$ cat src/rtl/uart_pkg.sv
// Shared types and defaults for the UART transmit-side byte buffer.
package uart_pkg;

    typedef logic [7:0] uart_byte_t;

    typedef enum logic {
        TXF_IDLE,
        TXF_HOLD
    } txf_state_t;

    localparam int unsigned UART_TXF_DEPTH_DEF = 16;

endpackage

$ cat src/rtl/uart_fifo_mem.sv
// Flop-array byte storage: one synchronous write port, combinational read at raddr.
module uart_fifo_mem
    import uart_pkg::*;
#(
    parameter int unsigned DEPTH = UART_TXF_DEPTH_DEF,
    localparam int unsigned AW = $clog2(DEPTH)
) (
    input  logic          clk,
    input  logic          we,
    input  logic [AW-1:0] waddr,
    input  uart_byte_t    wdata,
    input  logic [AW-1:0] raddr,
    output uart_byte_t    rdata
);

    // Contents are deliberately left unreset; count gates every read.
    uart_byte_t mem [DEPTH];

    always_ff @(posedge clk) begin
        if (we) begin
            mem[waddr] <= wdata;
        end
    end

    assign rdata = mem[raddr];

endmodule

$ cat src/rtl/uart_tx_fifo.sv
// Byte FIFO feeding the UART transmitter through a tx_load/tx_ready handshake,
// with sticky overflow, synchronous flush and a two-state drain FSM.
module uart_tx_fifo
    import uart_pkg::*;
#(
    parameter int unsigned DEPTH = UART_TXF_DEPTH_DEF,
    localparam int unsigned CNT_W = $clog2(DEPTH) + 1
) (
    input  logic             clk,
    input  logic             nrst,
    input  logic             wr_en,
    input  uart_byte_t       wr_data,
    output logic             full,
    output logic             empty,
    output logic [CNT_W-1:0] count,
    output logic             overflow,
    input  logic             clr_ovf,
    input  logic             flush,
    output logic             tx_load,
    output uart_byte_t       tx_data,
    input  logic             tx_ready
);

    localparam int unsigned PTR_W = $clog2(DEPTH);

    logic [PTR_W-1:0] wr_ptr_q, wr_ptr_d;
    logic [PTR_W-1:0] rd_ptr_q, rd_ptr_d;
    logic [CNT_W-1:0] count_q, count_d;
    logic             overflow_q, overflow_d;
    logic             tx_load_q, tx_load_d;
    uart_byte_t       tx_data_q, tx_data_d;
    txf_state_t       state_q, state_d;
    uart_byte_t       rd_data;
    logic             push, pop, ovf_set;

    assign full  = (count_q == CNT_W'(DEPTH));
    assign empty = (count_q == '0);

    // A full FIFO refuses the byte even when a pop happens in the same cycle.
    assign push    = wr_en && !full && !flush;
    assign ovf_set = wr_en && full && !flush;
    assign pop     = (state_q == TXF_IDLE) && !empty && tx_ready && !flush;

    uart_fifo_mem #(
        .DEPTH(DEPTH)
    ) u_mem (
        .clk  (clk),
        .we   (push),
        .waddr(wr_ptr_q),
        .wdata(wr_data),
        .raddr(rd_ptr_q),
        .rdata(rd_data)
    );

    always_comb begin
        state_d   = state_q;
        tx_load_d = 1'b0;
        tx_data_d = tx_data_q;
        case (state_q)
            TXF_IDLE: begin
                if (pop) begin
                    tx_load_d = 1'b1;
                    tx_data_d = rd_data;
                    state_d   = TXF_HOLD;
                end
            end
            TXF_HOLD: state_d = TXF_IDLE;
            default:  state_d = TXF_IDLE;
        endcase
        if (flush) begin
            state_d = TXF_IDLE;
        end
    end

    always_comb begin
        wr_ptr_d   = push ? wr_ptr_q + 1'b1 : wr_ptr_q;
        rd_ptr_d   = pop ? rd_ptr_q + 1'b1 : rd_ptr_q;
        count_d    = count_q + CNT_W'(push) - CNT_W'(pop);
        overflow_d = ovf_set ? 1'b1 : (clr_ovf ? 1'b0 : overflow_q);
        if (flush) begin
            rd_ptr_d = wr_ptr_q;
            count_d  = '0;
        end
    end

    always_ff @(posedge clk or negedge nrst) begin
        if (!nrst) begin
            wr_ptr_q   <= '0;
            rd_ptr_q   <= '0;
            count_q    <= '0;
            overflow_q <= 1'b0;
            tx_load_q  <= 1'b0;
            tx_data_q  <= 8'h00;
            state_q    <= TXF_IDLE;
        end else begin
            wr_ptr_q   <= wr_ptr_d;
            rd_ptr_q   <= rd_ptr_d;
            count_q    <= count_d;
            overflow_q <= overflow_d;
            tx_load_q  <= tx_load_d;
            tx_data_q  <= tx_data_d;
            state_q    <= state_d;
        end
    end

    assign count    = count_q;
    assign overflow = overflow_q;
    assign tx_load  = tx_load_q;
    assign tx_data  = tx_data_q;

endmodule

$ cat config.mk
export PLATFORM = asap7
export DESIGN_NAME = uart_tx_fifo
export DESIGN_NICKNAME = d
export VERILOG_FILES = /design/src/rtl/uart_pkg.sv /design/src/rtl/uart_fifo_mem.sv /design/src/rtl/uart_tx_fifo.sv
export SDC_FILE = /design/constraint.sdc
export NUM_CORES = 1
export LEC_CHECK = 0
export BUFFER_PORTS_ARGS = -buffer_cell BUFx2_ASAP7_75t_R
export CAP_MARGIN = 20
export CORE_MARGIN = 2.5
export CORE_UTILIZATION = 55
export CORNER = BC
export DETAILED_ROUTE_END_ITERATION = 8
export PLACE_DENSITY = 0.85
export SLEW_MARGIN = 10
export SYNTH_ARGS = -nofsm -noshare
export SYNTH_HDL_FRONTEND = slang
export SYNTH_SLANG_ARGS = --single-unit
$ cat constraint.sdc
# times in ps, capacitances in fF
create_clock -name clk -period 500 [get_ports clk]
set_clock_uncertainty 15 [all_clocks]
set_input_delay 50 -clock clk [delete_from_list [all_inputs] [get_ports clk]]
set_output_delay 50 -clock clk [all_outputs]
set_load 3 [all_outputs]
$ cat asap7_excerpts/config.mk
# From asap7/config.mk (excerpt)
# The design's config.mk overrides what is set with ?=.
export DONT_USE_CELLS          = *x1p*_ASAP7* *xp*_ASAP7*
export DONT_USE_CELLS          += SDF* ICG*
export IO_PLACER_H             ?= M4
export IO_PLACER_V             ?= M5
export PLACE_DENSITY ?= 0.60
export MIN_ROUTING_LAYER       ?= M2
export MIN_CLK_ROUTING_LAYER   ?= M4
export MAX_ROUTING_LAYER       ?= M7
$ cat asap7_excerpts/tech.lef
# From asap7/lef/asap7_tech_1x_201209.lef (excerpt)
LAYER M2
  TYPE ROUTING ;
  DIRECTION HORIZONTAL ;
  WIDTH 0.018 ;
  PITCH 0.045 0.036 ;
END M2
LAYER M3
  TYPE ROUTING ;
  DIRECTION VERTICAL ;
  PITCH 0.036 ;
  WIDTH 0.018 ;
END M3
LAYER M4
  TYPE ROUTING ;
  DIRECTION HORIZONTAL ;
  PITCH 0.048 ;
  WIDTH 0.024 ;
END M4
LAYER M5
  TYPE ROUTING ;
  DIRECTION VERTICAL ;
  PITCH 0.048 ;
  WIDTH 0.024 ;
END M5
LAYER M6
  TYPE ROUTING ;
  DIRECTION HORIZONTAL ;
  PITCH 0.064 ;
  WIDTH 0.032 ;
END M6
LAYER M7
  TYPE ROUTING ;
  DIRECTION VERTICAL ;
  PITCH 0.064 ;
  WIDTH 0.032 ;
  TYPE ROUTING ;
  DIRECTION VERTICAL ;
END M7
# From asap7/lef/asap7sc7p5t_28_R_1x_220121a.lef (excerpt)
SITE asap7sc7p5t
  CLASS CORE ;
  SIZE 0.054 BY 0.270 ;
END asap7sc7p5t
$ cat asap7_excerpts/setRC.tcl
# From asap7/setRC.tcl (excerpt)
# kohm/um and fF/um, for estimates until the routed wires are extracted.
set_layer_rc -layer M2 -resistance 4.62311E-02 -capacitance 1.84542E-01
set_layer_rc -layer M3 -resistance 3.63251E-02 -capacitance 1.53955E-01
set_layer_rc -layer M4 -resistance 2.03083E-02 -capacitance 1.89434E-01
set_layer_rc -layer M5 -resistance 1.93005E-02 -capacitance 1.71593E-01
set_layer_rc -layer M6 -resistance 1.18619E-02 -capacitance 1.76146E-01
set_layer_rc -layer M7 -resistance 1.25311E-02 -capacitance 1.47030E-01
set_wire_rc -signal -resistance 3.23151E-02 -capacitance 1.73323E-01
set_wire_rc -clock -resistance 5.13971E-02 -capacitance 1.44549E-01
$ cat asap7_excerpts/cells.lib
/* Excerpt of the cell library that the flow read, with its values unchanged. Cells: for some kinds
   of gate, the type with the most instances after synthesis (run 1). Some cells of the worst setup
   path after layout (run 1) are included. Delay tables are given for some arcs of that path, cut to
   the rows and columns near its slews and loads. Where several tables fit an arc's edges, the
   slowest sets its delay; tables that set no delay on this path are left out. The other tables are
   samples, cut to their first index points. All files have the units and conditions of the first.
   Other cells, attributes and tables are omitted. */
/* asap7/lib/NLDM/asap7sc7p5t_AO_RVT_FF_nldm_211120.lib.gz */
library (asap7sc7p5t_AO_RVT_FF_nldm_211120) {
  delay_model : table_lookup;
  capacitive_load_unit (1,ff);
  leakage_power_unit : "1pW";
  time_unit : "1ps";
  voltage_unit : "1V";
  nom_temperature : 0;
  nom_voltage : 0.77;
  operating_conditions (PVT_0P77V_0C) {
    process : 1;
    temperature : 0;
    voltage : 0.77;
  }
  power_lut_template (power_template_7x7_x1) {
    variable_1 : input_transition_time;
    variable_2 : total_output_net_capacitance;
  }
  cell (AO21x1_ASAP7_75t_R) {
    area : 0.08748;
    leakage_power () {
      value : 82.0151;
    }
    pin (Y) {
      direction : output;
      function : "(A1 * A2) + (B)";
      internal_power () {
        related_pin : "B";
        when : "(!A1 * !A2)";
        rise_power (power_template_7x7_x1) {
          index_1 ("5, 10");
          index_2 ("0.72, 1.44");
          values ( \
            "0.124563, 0.130423", \
            "0.118582, 0.123404" \
          );
        }
      }
    }
    pin (A1) {
      direction : input;
      capacitance : 0.620008;
    }
    pin (A2) {
      direction : input;
      capacitance : 0.634173;
    }
    pin (B) {
      direction : input;
      capacitance : 0.634463;
    }
  }
}
/* asap7/lib/NLDM/asap7sc7p5t_SIMPLE_RVT_FF_nldm_211120.lib.gz */
library (asap7sc7p5t_SIMPLE_RVT_FF_nldm_250407) {
  lu_table_template (delay_template_7x7) {
    variable_1 : input_net_transition;
    variable_2 : total_output_net_capacitance;
  }
  cell (AND2x2_ASAP7_75t_R) {
    area : 0.08748;
    cell_leakage_power : 91.3895;
    leakage_power () {
      value : 91.3895;
    }
    pin (Y) {
      direction : output;
      function : "(A * B)";
      timing () {
        related_pin : "B";
        timing_sense : positive_unate;
        timing_type : combinational;
        cell_rise (delay_template_7x7) {
          index_1 ("5, 10");
          index_2 ("1.44, 2.88");
          values ( \
            "14.5526, 17.064", \
            "16.0074, 18.5079" \
          );
        }
      }
    }
    pin (A) {
      direction : input;
      capacitance : 0.565527;
    }
    pin (B) {
      direction : input;
      capacitance : 0.577011;
    }
  }
  cell (FAx1_ASAP7_75t_R) {
    area : 0.20412;
    pin (CON) {
      direction : output;
      function : "(!A * !B) + (!A * !CI) + (!B * !CI)";
      timing () {
        related_pin : "CI";
        timing_sense : negative_unate;
        timing_type : combinational;
        when : "(!A * B)";
        cell_rise (delay_template_7x7) {
          index_1 ("5, 10, 20");
          index_2 ("1.44, 2.88, 5.76");
          values ( \
            "17.357, 24.9282, 39.8634", \
            "18.8075, 26.4331, 41.4159", \
            "21.8717, 29.5052, 44.5427" \
          );
        }
      }
    }
    pin (SN) {
      direction : output;
      function : "(A * B * !CI) + (A * !B * CI) + (!A * B * CI) + (!A * !B * !CI)";
    }
    pin (A) {
      direction : input;
      capacitance : 2.04328;
    }
    pin (B) {
      direction : input;
      capacitance : 2.24198;
    }
    pin (CI) {
      direction : input;
      capacitance : 1.65129;
    }
  }
  cell (NAND2x1_ASAP7_75t_R) {
    area : 0.08748;
    cell_leakage_power : 73.0228;
    leakage_power () {
      value : 73.0228;
    }
    pin (Y) {
      direction : output;
      function : "(!A) + (!B)";
    }
    pin (A) {
      direction : input;
      capacitance : 1.07898;
    }
    pin (B) {
      direction : input;
      capacitance : 1.08055;
    }
  }
  cell (NOR2x1_ASAP7_75t_R) {
    area : 0.08748;
    cell_leakage_power : 45.8729;
    leakage_power () {
      value : 45.8729;
    }
    pin (Y) {
      direction : output;
      function : "(!A * !B)";
    }
    pin (A) {
      direction : input;
      capacitance : 1.08944;
    }
    pin (B) {
      direction : input;
      capacitance : 1.10419;
    }
  }
  cell (OR2x2_ASAP7_75t_R) {
    area : 0.08748;
    pin (Y) {
      direction : output;
      function : "(A) + (B)";
      timing () {
        related_pin : "B";
        timing_sense : positive_unate;
        timing_type : combinational;
        cell_fall (delay_template_7x7) {
          index_1 ("10, 20");
          index_2 ("1.44, 2.88");
          values ( \
            "17.7157, 20.1673", \
            "20.7449, 23.1828" \
          );
        }
      }
    }
    pin (A) {
      direction : input;
      capacitance : 0.574119;
    }
    pin (B) {
      direction : input;
      capacitance : 0.572042;
    }
  }
  cell (OR4x1_ASAP7_75t_R) {
    area : 0.10206;
    pin (Y) {
      direction : output;
      function : "(A) + (B) + (C) + (D)";
      timing () {
        related_pin : "D";
        timing_sense : positive_unate;
        timing_type : combinational;
        cell_fall (delay_template_7x7) {
          index_1 ("10, 20");
          index_2 ("5.76, 11.52, 23.04");
          values ( \
            "41.7729, 55.8902, 82.8226", \
            "43.2724, 57.4055, 84.3501" \
          );
        }
      }
    }
    pin (A) {
      direction : input;
      capacitance : 0.65693;
    }
    pin (B) {
      direction : input;
      capacitance : 0.613645;
    }
    pin (C) {
      direction : input;
      capacitance : 0.612334;
    }
    pin (D) {
      direction : input;
      capacitance : 0.630443;
    }
  }
  cell (XNOR2x2_ASAP7_75t_R) {
    area : 0.16038;
    pin (Y) {
      direction : output;
      function : "(A * B) + (!A * !B)";
      timing () {
        related_pin : "A";
        timing_sense : negative_unate;
        timing_type : combinational;
        when : "!B";
        cell_fall (delay_template_7x7) {
          index_1 ("20, 40, 80");
          index_2 ("1.44, 2.88, 5.76");
          values ( \
            "28.2334, 30.7988, 35.0457", \
            "31.4746, 34.0404, 38.2794", \
            "35.9253, 38.4857, 42.7374" \
          );
        }
      }
      timing () {
        related_pin : "B";
        timing_sense : non_unate;
        timing_type : combinational;
        cell_rise (delay_template_7x7) {
          index_1 ("5, 10");
          index_2 ("1.44, 2.88");
          values ( \
            "20.2804, 22.5535", \
            "21.748, 24.0141" \
          );
        }
      }
    }
    pin (A) {
      direction : input;
      capacitance : 1.08224;
    }
    pin (B) {
      direction : input;
      capacitance : 1.01434;
    }
  }
}
/* asap7/lib/NLDM/asap7sc7p5t_SEQ_RVT_FF_nldm_220123.lib */
library (asap7sc7p5t_SEQ_RVT_FF_nldm_220123) {
  lu_table_template (delay_template_7x7) {
    variable_1 : input_net_transition;
    variable_2 : total_output_net_capacitance;
  }
  power_lut_template (passive_power_template_7x1) {
    variable_1 : input_transition_time;
  }
  cell (DFFASRHQNx1_ASAP7_75t_R) {
    area : 0.37908;
    pin (QN) {
      direction : output;
      function : "IQN";
      timing () {
        related_pin : "CLK";
        timing_sense : non_unate;
        timing_type : rising_edge;
        cell_fall (delay_template_7x7) {
          index_1 ("10, 20");
          index_2 ("2.88, 5.76, 11.52");
          values ( \
            "48.2945, 57.9249, 73.4601", \
            "51.0991, 60.73, 76.2625" \
          );
        }
      }
    }
    pin (CLK) {
      direction : input;
      capacitance : 0.503152;
    }
    pin (D) {
      direction : input;
      capacitance : 0.623429;
    }
    pin (RESETN) {
      direction : input;
      capacitance : 0.802909;
    }
    pin (SETN) {
      direction : input;
      capacitance : 1.16446;
    }
    ff (IQN,IQNN) {
      clear : "!SETN";
      clocked_on : "CLK";
      next_state : "!D";
      preset : "!RESETN";
    }
  }
  cell (DFFHQNx1_ASAP7_75t_R) {
    area : 0.2916;
    leakage_power () {
      value : 150.698;
    }
    pin (QN) {
      direction : output;
      function : "IQN";
    }
    pin (CLK) {
      direction : input;
      capacitance : 0.52201;
      internal_power () {
        when : "(!D * !QN)";
        fall_power (passive_power_template_7x1) {
          index_1 ("5, 10");
          values ( \
            "0.729938, 0.724046" \
          );
        }
      }
    }
    pin (D) {
      direction : input;
      capacitance : 0.62135;
    }
    ff (IQN,IQNN) {
      clocked_on : "CLK";
      next_state : "!D";
    }
  }
}
Word level (Yosys, flattened, before mapping)
Memories as Yosys holds them, arrays and structs flattened. A register that Yosys moved wholly into a read port is not among the register bits.
Index checks and enable logic that the tools add are counted.

word-level totals
  register bits after elaboration = 16
  output and inout bits = 17
  input port bits = 14
  memory bits (writable) = 128
  memories kept = 1

operators by class
  eq/ne operators = 1
  reduce and logical (&&, ||, !) cells = 15
  add/subtract/negate cells = 4
  bitwise gates (word level) = 1
  muxes and demuxes = 11

memories
  memory     words  bits a word  read ports  clocked after memory_dff  wr ports  RTL line             RTL
  u_mem.mem  16     8            1           1                         1         uart_fifo_mem.sv:17  uart_byte_t mem [DEPTH];

operator list
  cell                 count
  $add 4x1->4 const B  2
  $mux 4               2
  $logic_and 1x1->1    7
  $mux 1               7
  $add 5x1->5          1
  $eq 5x5->1 const B   1
  $logic_not 5->1      1
  $mux 5               1
  $sub 5x1->5          1
  $logic_not 1->1      4
  $reduce_bool 2->1    2
  $pmux 1 s2           1
  $reduce_and 2->1     1
  $not 1->1            1

Logic depth before layout (Yosys ltp)
Gate-level depths: netlist (run 1).

  depth after elaboration = 8
  depth in mapped cells = 10
  mapped depth without buffers = 9

Modules after synthesis
A second synthesis (run 1) with hierarchy kept.

second synthesis, totals
  cell total of the unflattened synthesis = 814
  area total of the unflattened synthesis = 107.907 sq um

modules (own cells, without submodules)
  module         area each (sq um)  instances  cells an instance  seq. area each (sq um)
  uart_fifo_mem  90.250             1          694                37.325
  uart_tx_fifo   17.656             1          120                8.719

Least setup slack after synthesis (run 1)
OpenSTA, ideal clock, no wires.

  kind = reg-to-reg
  start = reg count_q[2] (netlist: count[2])
  end = reg count_q[2] (netlist: count[2])
  clock period less this slack = 295.4 ps
  path slack = 204.6 ps
  data arrival time = 265.8 ps
  stages on the path, launching flop included = 9
  data required time = 470.4 ps
  cell sequence = DFFASRHQNx1 AND4x2 AOI211x1 XOR2x2 OR2x2 FAx1 XNOR2x2 XNOR2x2 AND2x2

between the ends
  word-level cells in the longest chain between the ends = 7

RTL lines
  item                                                     RTL line                                RTL
  from (decl)                                              uart_tx_fifo.sv:28                      logic [CNT_W-1:0] count_q, count_d;
  from (signal assigned)                                   uart_tx_fifo.sv:98                      count_q <= count_d;
  $eq 5x5->1 / $logic_not 5->1 (equally long branches)     uart_tx_fifo.sv:36, uart_tx_fifo.sv:37
  $logic_not 1->1 (on tied branches)                       uart_tx_fifo.sv:40, uart_tx_fifo.sv:42
  $logic_and 1x1->1 (on tied branches) (2 in series)       uart_tx_fifo.sv:40, uart_tx_fifo.sv:42
  $add 5x1->5 / $logic_and 1x1->1 (equally long branches)  uart_tx_fifo.sv:78, uart_tx_fifo.sv:42
  $sub 5x1->5 (*)                                          uart_tx_fifo.sv:78                      count_d = count_q + CNT_W'(push) - CNT_W'(pop);
  $mux 5 (*)                                               uart_tx_fifo.sv:80                      if (flush) begin
  net count_d[2]                                           uart_tx_fifo.sv:28

Mark *: on every way through the listed nets, which the timed path passes. The rest lies on a longest branch.
A chain may end at the register's enable or synchronous reset.

Final worst setup path (run 1)
Same ends and word-level chain as after synthesis.

The excerpt's cells in the synthesized netlist (run 1)
cells by type
  cell type                      count  total area (sq um)
  DFFHQNx1                       128    37.325
  AO21x1                         128    11.197
  NAND2x1                        76     6.648
  NOR2x1                         76     6.648
  AND2x2                         59     5.161
  DFFASRHQNx1                    23     8.719
  XNOR2x2                        7      1.123
  OR4x1                          7      0.714
  OR2x2                          3      0.262
  FAx1                           1      0.204
  types not in the excerpt (25)  265    25.078
  total                          773    103.081

Slew, load and delay along the final worst setup path (run 1)
Loads are pin plus wire capacitance. Wire resistance can move a delay away from a plain table lookup.

start of the path
  kind = reg-to-reg
  launch clock arrival = 61.9 ps

arc by arc
  cell type    pins       edge in and out  input wire delay (ps)  input transition (ps)  output load (fF)  arc delay (ps)
  DFFASRHQNx1  CLK to QN  rise to fall     0.0                    11.5                   6.18              59.2
  AND5x1       D to Y     fall to fall     0.7                    43.9                   1.37              29.4
  OR4x1        D to Y     fall to fall     0.1                    10.1                   14.64             61.6
  XOR2x2       A to Y     fall to fall     1.6                    82.7                   1.74              37.4
  OR2x2        B to Y     fall to fall     0.1                    11.5                   1.75              18.7
  FAx1         CI to CON  fall to rise     0.1                    9.2                    2.85              25.9
  XNOR2x2      A to Y     rise to fall     0.4                    49.6                   1.09              31.9
  XNOR2x2      B to Y     fall to rise     0.1                    8.4                    0.67              20.1
  AND2x2       B to Y     rise to rise     0.0                    7.2                    0.81              14.1

end of the path
  data arrival time = 363.4 ps
  data required time = 534.8 ps
  path slack = 171.4 ps

==> flow_metrics.py, run 1 <==
metrics = {
    "critical_path": {
        "cp_num_cells": 8,
        "startpoint_type": "flop",
        "crit_top_cell": "XNOR2x2",
        "slowest_stage": "OR4x1",
        "crit_chain": "AND5x1 -> OR4x1 -> XOR2x2 -> OR2x2 -> FAx1 -> XNOR2x2 -> XNOR2x2 -> AND2x2",
        "cp_data_required_time_ps": 535,
        "crit_type": "flop to flop",
        "path_buf_inv": 0,
        "r2r_slack_ps": 171,
        "crit_arrival_ps": 363,
        "end_kind": "flop",
        "slowest_delay_ps": 62,
        "cp_top_family": "simple AND/OR/NAND/NOR gates",
        "rr_worst_depth": 8,
        "worstPathMaxFanout": 16,
    },
    "run": {
        "maxCapViolCount": 0,
    },
    "sta": {
        "setup_viol": 0,
        "fmax_ghz": 3.04,
        "whs_ps": 5.61,
        "report.final.slew_viol_count": 0,
        "rsz0062_at_grt": "false",
        "hold_viol_final": 0,
        "slew_headroom_pct": 29.7,
        "worst_pin_slew_ps": 225,
        "setup_ws_ps": 171,
        "fin_setup_tns_ps": 0,
        "min_period_ps": 329,
        "period_share_pct": 65.7,
    },
    "clock_network": {
        "path_clk_slew_ps": 15,
        "h-tree-depth": 4,
        "clock_latency_ps": 64,
        "cts_made_buffers": 17,
        "cts_tree": "done",
        "clock_sinks": 151,
        "post-cts-setup-buffers": 0,
        "clock-root-buffer": "BUFx4",
        "clockBufferDepth": 2,
    },
    "global_route": {
        "grt_max_degree": 84,
        "grt_pass1_vias": 6135,
        "gr-total-overflow": 0,
        "grt_pass1_wl_mm": 3.13,
        "grt_use_total_pct": 6.96,
    },
    "die": {
        "io_pins": 31,
        "die_area_um2": 349,
        "initial_core_util_pct": 57.3,
        "fp-row-count": 49,
        "die_width_um": 18.7,
        "core_area_um2": 180,
        "chipHeight_um": 18.7,
    },
    "placement": {
        "portBuffers": 30,
        "pre_cts_slack_ps": 175,
        "dp_hpwl_mm": 1.35,
        "placed_cells": 868,
        "gp_congestion": 0.598,
    },
    "routing": {
        "wl_m3_um": 930,
        "wl_m4_um": 264,
        "dr.pass1.iters": 5,
        "drc": 0,
        "num_vias": 6895,
        "drt-total-wl_mm": 2.00,
        "initialDrtViolationCount": 235,
        "wl_m2_um": 752,
        "wire_per_inst_um": 2.20,
        "drt-vias-per-instance": 7.60,
        "ant_nets": 0,
    },
    "yosys": {
        "ys_types": 35,
        "ys.warnings.count": 1,
        "seq_area_frac_synth_pct": 44.7,
        "synth.avg_cell_area_um2": 0.133,
        "netlist_instances": 773,
        "yosys_most_used_dff": "DFFHQNx1",
        "synth-async-reset-ratio_pct": 15.2,
        "syn_area_um2": 103,
        "synth_seq_cells": 151,
    },
    "finish": {
        "layout_common_cells": "AO21x1 (128), DFFHQNx1 (128), NOR2x1 (76), NAND2x1 (76), AND2x2 (59)",
        "fillCellCount": 807,
        "multi_input_area_um2": 50.3,
        "layout-drive-gt1-share_pct": 27.9,
        "regArea_um2": 46.0,
        "nets": 811,
        "layout.cells.non_filler": 907,
        "area_growth_pct": 7.98,
        "n_antenna_cell": 0,
    },
    "power_and_ir_drop": {
        "leakagePower_nw": 65.8,
        "power_density_mw_per_mm2": 23600,
        "peakVddDrop_v": 0.00486,
    },
    "status": {
        "status": "completed",
    },
    "hold_path": {
        "worstHoldPathType": "primary input to flop",
        "whs_path_depth": 2,
    },
}
## worst register-to-register path, stage delays in order, from the launching register on
cell         delay (ps)
DFFASRHQNx1          59
AND5x1               30
OR4x1                62
XOR2x2               39
OR2x2                19
FAx1                 26
XNOR2x2              32
XNOR2x2              20
AND2x2               14
## stage by stage
step / area, µm² / total power, mW / util, %
CTS: 111 / 2.62 / 61.8
finish: 111 / 2.63 / 61.8
global route: 111 / 2.70 / 61.8
global placement: 105 / 2.12 / 58.1
detailed placement: 105 / 2.15 / 58.4
floorplan: 104 / 2.02 / -
## state kept, by name, summed over array words and instances (netlist names)
signal / flops
u_mem.mem: 128
state_q: 1
wr_ptr_q: 4
overflow: 1
count: 5
tx_data: 8
rd_ptr_q: 4
## cell type report
cell class / instances / area share [%]
clock buffers: 25 / 4.57
repair buffers: 40 / 2.95
well taps: 98 / 2.57
flip-flops and latches: 151 / 41.4
inverters: 47 / 1.91
multi-input cells: 516 / 45.2
tie cells: 23 / 0.904
clock inverters: 7 / 0.563
## cell usage after synthesis, drive strengths merged, types with 7 or more instances
cell type,instances,area [µm²]
AOI22,8,1.17
INV,47,2.13
AO221,16,2.33
OA211,18,2.10
DFFHQN,128,37.3
OR4,7,0.714
AND2,59,5.16
OR3,12,1.05
NAND2,77,6.79
OAI22,9,1.31
BUF,58,4.59
XNOR2,7,1.12
OA21,57,5.82
AND3,11,0.962
NOR2,76,6.65
AO21,130,11.4
DFFASRHQN,23,8.72
AND4,11,1.14
## where the power goes
group | internal (mW) | switching, mW | total (mW)
Combinational | 0.609 | 0.496 | 1.10
Sequential | 0.861 | 0.186 | 1.05
Clock | 0.292 | 0.187 | 0.480
## routing by layer
metal  vias up  GRT usage [%]  part of all wire, %
M3         525           13.2                   47
M6           0              0                    0
M5           0           2.04                  2.6
M7           -              0                    0
M4          40           2.01                   13
M2        3699           16.7                   38
M1        2631              -                    -
## final timing paths
| check | startpoint | end |
|---|---|---|
| max | count[2] | count[2] |
| min | wr_data[5] | u_mem.mem[5][5] |
| max reg2reg | count[2] | count[2] |
| min reg2reg | u_mem.mem[7][1] | u_mem.mem[7][1] |
| max in group asynchronous | nrst | rd_ptr_q[1] |
| min in group asynchronous | nrst | tx_data[7] |
## logic make-up (layout without fill, tap and decap cells)
kind of cell               count (synthesis)  count (layout)  share of synthesized area (%)
adders and majority gates                  1               1                          0.198
DFF                                      151             151                           44.7
other                                      1              23                         0.0424
AOI/OAI and AO/OA                        245             245                           24.4
xor gates and xnor gates                   9               9                           1.40
buffers and inverters                    105             119                           6.52
and+or+nand+nor                          261             261                           22.7
## repair_timing
item | in CTS | in global routing
hold buffers | 7 | 0
resized for setup | 0 | 0
hold endpoints to repair | 25 | 0
(Power assumes the default switching activity.)
==> run 2, diff against run 1 <==
==> constraint.sdc (replaced) <==
# times in ps, capacitances in fF
create_clock -name clk -period 320 [get_ports clk]
set_clock_uncertainty 15 [all_clocks]
set_input_delay 32 -clock clk [delete_from_list [all_inputs] [get_ports clk]]
set_output_delay 32 -clock clk [all_outputs]
set_load 3 [all_outputs]
==> run 2 against run 1 <==
Against the previous run:
- clock power grew 62%
- clock-buffer cell count is 1 higher
- power up 57%
- worst setup slack got worse by 140 ps
- core utilization up 0.85 points
- sequential share of layout area down 0.56 points
- non-clock buffer count is 17 higher
- combinational power rose by 56%
- critical path type unchanged
==> flow_metrics.py, run 2 (synthesis gave the netlist of run 1 again) <==
metrics = {
    "routing": {
        "drc": 0,
        "drt-vias-per-instance": 7.52,
        "dr.pass1.iters": 4,
        "initialDrtViolationCount": 182,
        "num_vias": 6938,
        "ant_nets": 0,
        "drt-total-wl_mm": 2.00,
        "wire_per_inst_um": 2.17,
    },
    "power_and_ir_drop": {
        "p_int_mw": 2.78,
        "leakagePower_nw": 66.8,
        "power_density_mw_per_mm2": 36600,
        "p_comb_share_pct": 41.7,
        "pwr-share-clk_pct": 18.8,
        "peakVddDrop_v": 0.00923,
        "seq_power_share_pct": 39.5,
        "switchingPower_mw": 1.35,
        "swShare_pct": 32.7,
    },
    "sta": {
        "slew_headroom_pct": 42.5,
        "report.final.slew_viol_count": 0,
        "fin_setup_tns_ps": 0,
        "hold_viol_final": 0,
        "worst_pin_slew_ps": 184,
        "min_period_ps": 292,
        "fmax_ghz": 3.42,
        "period_share_pct": 91.3,
        "rsz0062_at_grt": "false",
        "setup_viol": 0,
    },
    "clock_network": {
        "cts_made_buffers": 17,
        "clockBufferDepth": 2,
        "h-tree-depth": 4,
        "clock_latency_ps": 63,
        "clock_sinks": 151,
        "clock-root-buffer": "BUFx4",
        "cts_tree": "done",
        "path_clk_slew_ps": 11,
    },
    "hold_path": {
        "worstHoldStart": "wr_data[5]",
        "worstHoldPathType": "primary input to flop",
        "whs_path_depth": 3,
        "min_to": "u_mem.mem[6][5]",
    },
    "critical_path": {
        "r2r-start": "count[2]",
        "r2r_slack_ps": 28,
        "cp_data_required_time_ps": 354,
        "startpoint_type": "flop",
        "reg2reg_to": "count[4]",
        "end_kind": "flop",
        "worstPathMaxFanout": 7,
        "crit_type": "flop to flop",
        "crit_arrival_ps": 326,
        "rr_worst_depth": 10,
    },
    "global_route": {
        "grt_use_total_pct": 7.01,
        "grt_pass1_vias": 6190,
        "grt_max_degree": 84,
        "gr-total-overflow": 0,
        "grt_pass1_wl_mm": 3.17,
    },
    "finish": {
        "nets": 828,
        "top_register": "u_mem.mem",
        "area_growth_pct": 9.46,
        "n_antenna_cell": 0,
        "fillCellCount": 810,
        "layout_common_cells": "AO21x1 (128), DFFHQNx1 (128), NOR2x1 (76), NAND2x1 (76), AND2x2 (59)",
        "largest_reg_flops": 128,
        "layout.cells.non_filler": 923,
        "layout-drive-gt1-share_pct": 29.3,
    },
    "placement": {
        "placed_cells": 870,
        "portBuffers": 30,
        "gp_congestion": 0.575,
        "dp_hpwl_mm": 1.38,
    },
    "run": {
        "maxCapViolCount": 0,
    },
    "die": {
        "initial_core_util_pct": 57.3,
        "chipHeight_um": 18.7,
        "io_pins": 31,
        "core_area_um2": 180,
        "fp-row-count": 49,
        "die_width_um": 18.7,
        "die_area_um2": 349,
    },
    "status": {
        "status": "completed",
    },
}
==> run 2: cell count changes in the layout (fill, tap and decap cells not counted), sizes merged <==
| cell | before | now |
|---|---|---|
| INV | 54 | 51 |
| BUF | 65 | 83 |
| CKINVDC | 0 | 1 |
==> run 2: metrics by stage <==
stage | power, mW | utilization [%] | area (µm²) | setup slack (ps) | hold slack [ps]
after detailed placement | 3.35 | 58.3 | 105 | 35.9 | 29.7
after global routing | 4.25 | 62.7 | 113 | 18.0 | 0.625
after CTS | 4.12 | 62.6 | 113 | 29.1 | 0.167
after global placement | 3.32 | 58.3 | 105 | 42.5 | 29.3
final | 4.13 | 62.7 | 113 | 27.9 | 1.14
after floorplan | 3.16 | - | 104 | 24.6 | 0.0965
==> run 2: critical path: stages (launching register included) <==
cell and delay [ps]:
DFFASRHQNx1 58, AND4x2 40, AOI211x1 23, XOR2x2 25, OR2x2 18, FAx1 27, INVx1 10, AND4x1 16
OR3x1 23, AOI21x1 8, BUFx2 14
==> run 2: final cells by class <==
cell class | count | area (µm²) | share of cell area, %
inverters | 47 | 2.13 | 1.89
tie cells | 23 | 1.01 | 0.892
clock buffers | 26 | 5.48 | 4.86
multi-input cells | 516 | 50.3 | 44.6
flip-flops and latches | 151 | 46.0 | 40.8
clock inverters | 5 | 0.700 | 0.620
well taps | 98 | 2.86 | 2.53
repair buffers | 57 | 4.34 | 3.85
==> run 2: layer usage <==
metal	global-route usage, %	wire, µm
M5	1.53	31
M6	0	0
M4	2.04	245
M3	13.4	944
M2	17.1	778
M7	0	0
==> run 2: repair_timing <==
item,in CTS,in global routing
hold endpoints to repair,155,1
hold buffers,21,1
resized for setup,0,0
setup buffers,0,0
==> run 2: power by group through the flow <==
stage	clock network, mW	logic [mW]	registers [mW]
after floorplan	0	1.56	1.60
after global placement	0	1.67	1.64
after detailed placement	0	1.70	1.65
after CTS	0.781	1.71	1.63
after global routing	0.803	1.79	1.65
final	0.778	1.72	1.63
==> run 2: how the worst max path moves through the flow <==
| stage | slack, ps | to | cells after the start | from |
|---|---|---|---|---|
| final | 28 | count[4] | 10 | count[2] |
| after global routing | 18 | count[4] | 10 | count[2] |
| after CTS | 29 | count[4] | 10 | count[2] |
| after detailed placement | 36 | count[2] | 8 | count[2] |
| after global placement | 42 | count[2] | 8 | count[2] |
| after floorplan | 25 | count[2] | 8 | count[2] |
==> run 3, diff against run 2 <==
--- a/config.mk
+++ b/config.mk
@@ -5,6 +5,7 @@
 export SDC_FILE = /design/constraint.sdc
 export NUM_CORES = 1
 export LEC_CHECK = 0
+export ABC_AREA = 1
 export BUFFER_PORTS_ARGS = -buffer_cell BUFx2_ASAP7_75t_R
 export CAP_MARGIN = 20
 export CORE_MARGIN = 2.5
==> run 3 against run 2 <==
Against the previous run:
- cell area increased by 6.3%
- clock-buffer cell count decreased by 1
- combinational power decreased by 13%
- global-route usage decreased by 0.23 points
- synthesized area increased by 8.5%
- die area increased by 6.2%
- non-clock buffer count increased by 3
- sequential share of layout area decreased by 2.4 points
- highest routed layer unchanged
==> flow_metrics.py, run 3 <==
metrics = {
    "power_and_ir_drop": {
        "peakVddDrop_v": 0.00937,
        "total_power_mw": 3.77,
        "power_density_mw_per_mm2": 31400,
        "leakagePower_nw": 66.0,
    },
    "status": {
        "status": "completed",
    },
    "critical_path": {
        "crit_type": "flop to flop",
        "crit_arrival_ps": 326,
        "worstPathMaxFanout": 5,
        "cp_data_required_time_ps": 354,
        "crit_chain": "NAND2x2 -> INVx1 -> NAND2x1 -> OAI21x1 -> NAND2x1 -> AO21x1 -> FAx1 -> INVx1 -> NOR2x1 -> AO32x1 -> AND2x2 -> NOR2x1",
        "startpoint_type": "flop",
        "slowest_delay_ps": 60,
        "end_kind": "flop",
        "path_buf_inv": 2,
        "cp_top_family": "simple AND/OR/NAND/NOR gates",
        "slowest_stage": "DFFASRHQNx1",
    },
    "finish": {
        "area_growth_pct": 7.19,
        "layout_common_cells": "AOI21x1 (164), DFFHQNx1 (128), NOR2x1 (120)",
        "top_register": "u_mem.mem",
        "fillCellCount": 981,
        "layout-drive-gt1-share_pct": 23.0,
        "layout.cells.non_filler": 953,
        "largest_reg_flops": 128,
        "nets": 851,
        "n_antenna_cell": 0,
        "layout_commonest_cell": "AOI21x1",
    },
    "clock_network": {
        "clockBufferDepth": 2,
        "clock-root-buffer": "BUFx4",
        "cts_made_buffers": 17,
        "cts_tree": "done",
        "post-cts-setup-buffers": 0,
        "clock_sinks": 151,
        "h-tree-depth": 4,
        "path_clk_slew_ps": 12,
        "clock_latency_ps": 63,
    },
    "routing": {
        "num_vias": 6909,
        "wl_m4_um": 187,
        "initialDrtViolationCount": 167,
        "drc": 0,
        "drt-vias-per-instance": 7.25,
        "wire_per_inst_um": 2.11,
        "ant_nets": 0,
        "wl_m3_mm": 1.01,
        "dr.pass1.iters": 4,
        "drt-total-wl_mm": 2.01,
        "wl_m2_um": 769,
    },
    "placement": {
        "dp_hpwl_mm": 1.32,
        "pre_cts_slack_ps": 32.7,
        "placed_cells": 902,
        "gp_congestion": 0.530,
        "portBuffers": 30,
    },
    "sta": {
        "period_share_pct": 91.5,
        "hold_viol_final": 0,
        "setup_viol": 0,
        "setup_ws_ps": 27.3,
        "rsz0062_at_grt": "false",
        "slew_headroom_pct": 52.1,
        "min_period_ps": 293,
        "fmax_ghz": 3.42,
        "fin_setup_tns_ps": 0,
        "report.final.slew_viol_count": 0,
        "worst_pin_slew_ps": 153,
    },
    "yosys": {
        "yosys_most_used_dff": "DFFHQNx1",
        "ys_types": 29,
        "syn_area_um2": 112,
        "synth_seq_cells": 151,
        "synth_top_cell_by_area": "DFFHQNx1",
        "synth-async-reset-ratio_pct": 15.2,
        "synth.avg_cell_area_um2": 0.140,
        "synthTopCellsByArea": "DFFHQNx1 (33%), AOI21x1 (17%), NOR2x1 (9.4%), DFFASRHQNx1 (7.8%), AO21x1 (6.5%)",
        "ys.warnings.count": 1,
        "synth_top_area_share_pct": 33.4,
        "seq_area_frac_synth_pct": 41.2,
        "synthMostInstantiatedCell": "AOI21x1",
        "netlist_instances": 797,
        "synthTopCellsByCount": "AOI21x1 (164), DFFHQNx1 (128), NOR2x1 (120)",
    },
    "die": {
        "chipHeight_um": 19.3,
        "initial_core_util_pct": 56.1,
        "die_width_um": 19.3,
        "io_pins": 31,
        "fp-row-count": 52,
        "die_area_um2": 371,
        "core_area_um2": 199,
    },
    "global_route": {
        "grt_max_degree": 66,
        "grt_use_total_pct": 6.78,
        "grt_pass1_vias": 6342,
        "gr-total-overflow": 0,
        "grt_pass1_wl_mm": 3.24,
    },
    "hold_path": {
        "worstHoldPathType": "primary input to flop",
    },
    "run": {
        "maxCapViolCount": 0,
    },
}
## run 3: metal layers
metal / global-route usage [%] / vias up / part of all wire, %
M1: - / 2700 / -
M2: 15.8 / 3834 / 38
M3: 13.8 / 337 / 50
M4: 1.58 / 38 / 9.3
M5: 1.71 / 0 / 2.2
M6: 0 / 0 / 0
M7: 0 / - / 0
## run 3: worst reg2reg max path: cells and delay by family, from the launching register on
| kind | cells | stage delay, ps |
|---|---|---|
| and+or+nand+nor | 6 | 94 |
| DFF | 1 | 60 |
| buffers and inverters | 2 | 30 |
| AOI/OAI and AO/OA | 3 | 66 |
| adders and majority gates | 1 | 15 |
## run 3: kinds of logic after synthesis
logic type                 count (synthesis)  share of synthesized area (%)
AOI/OAI and AO/OA                        299                           28.9
adders and majority gates                  1                          0.182
buffers and inverters                     94                           6.82
DFF                                      151                           41.2
xor gates and xnor gates                   4                          0.574
other                                      1                         0.0391
and+or+nand+nor                          247                           22.4
## run 3: worst paths after layout
path | from | endpoint | slack (ps) | cells past startpoint
setup / recovery | count[1] | count[4] | 27 | 12
hold / removal | wr_en | wr_ptr_q[1] | 2 | 6
setup reg to reg | count[1] | count[4] | 27 | 12
hold reg to reg | u_mem.mem[9][1] | u_mem.mem[9][1] | 20 | 1
max in group asynchronous | nrst | tx_data[4] | 254 | 5
min in group asynchronous | nrst | tx_data[1] | 11 | 5
## run 3: area by class of cell
class	count	area, µm²	share of cell area [%]
timing repair buffer	60	4.53	3.78
clock inverter	7	0.627	0.523
tie	23	1.01	0.839
clock buffer	25	5.04	4.21
multi-input combinational	551	58.1	48.5
sequential	151	46.0	38.4
tap	104	3.03	2.53
inverter	32	1.47	1.23
## run 3: what timing repair did
action	in CTS	in global routing
hold buffers	19	0
resized for setup	0	0
endpoints found under the hold margin	140	0
## run 3: report_power, final
part | switching, mW | internal (mW)
combinational | 0.839 | 0.656
sequential | 0.254 | 1.27
clock | 0.292 | 0.453
total | 1.39 | 2.38
## run 3: per-stage QoR
step / cell area, µm² / utilization, % / hold slack [ps]
after floorplan: 113 / - / 0.0965
after global placement: 113 / 56.6 / 19.9
after detailed placement: 113 / 56.6 / 20.2
after CTS: 120 / 60.1 / 0.908
after global routing: 120 / 60.1 / 0.721
final: 120 / 60.1 / 1.85
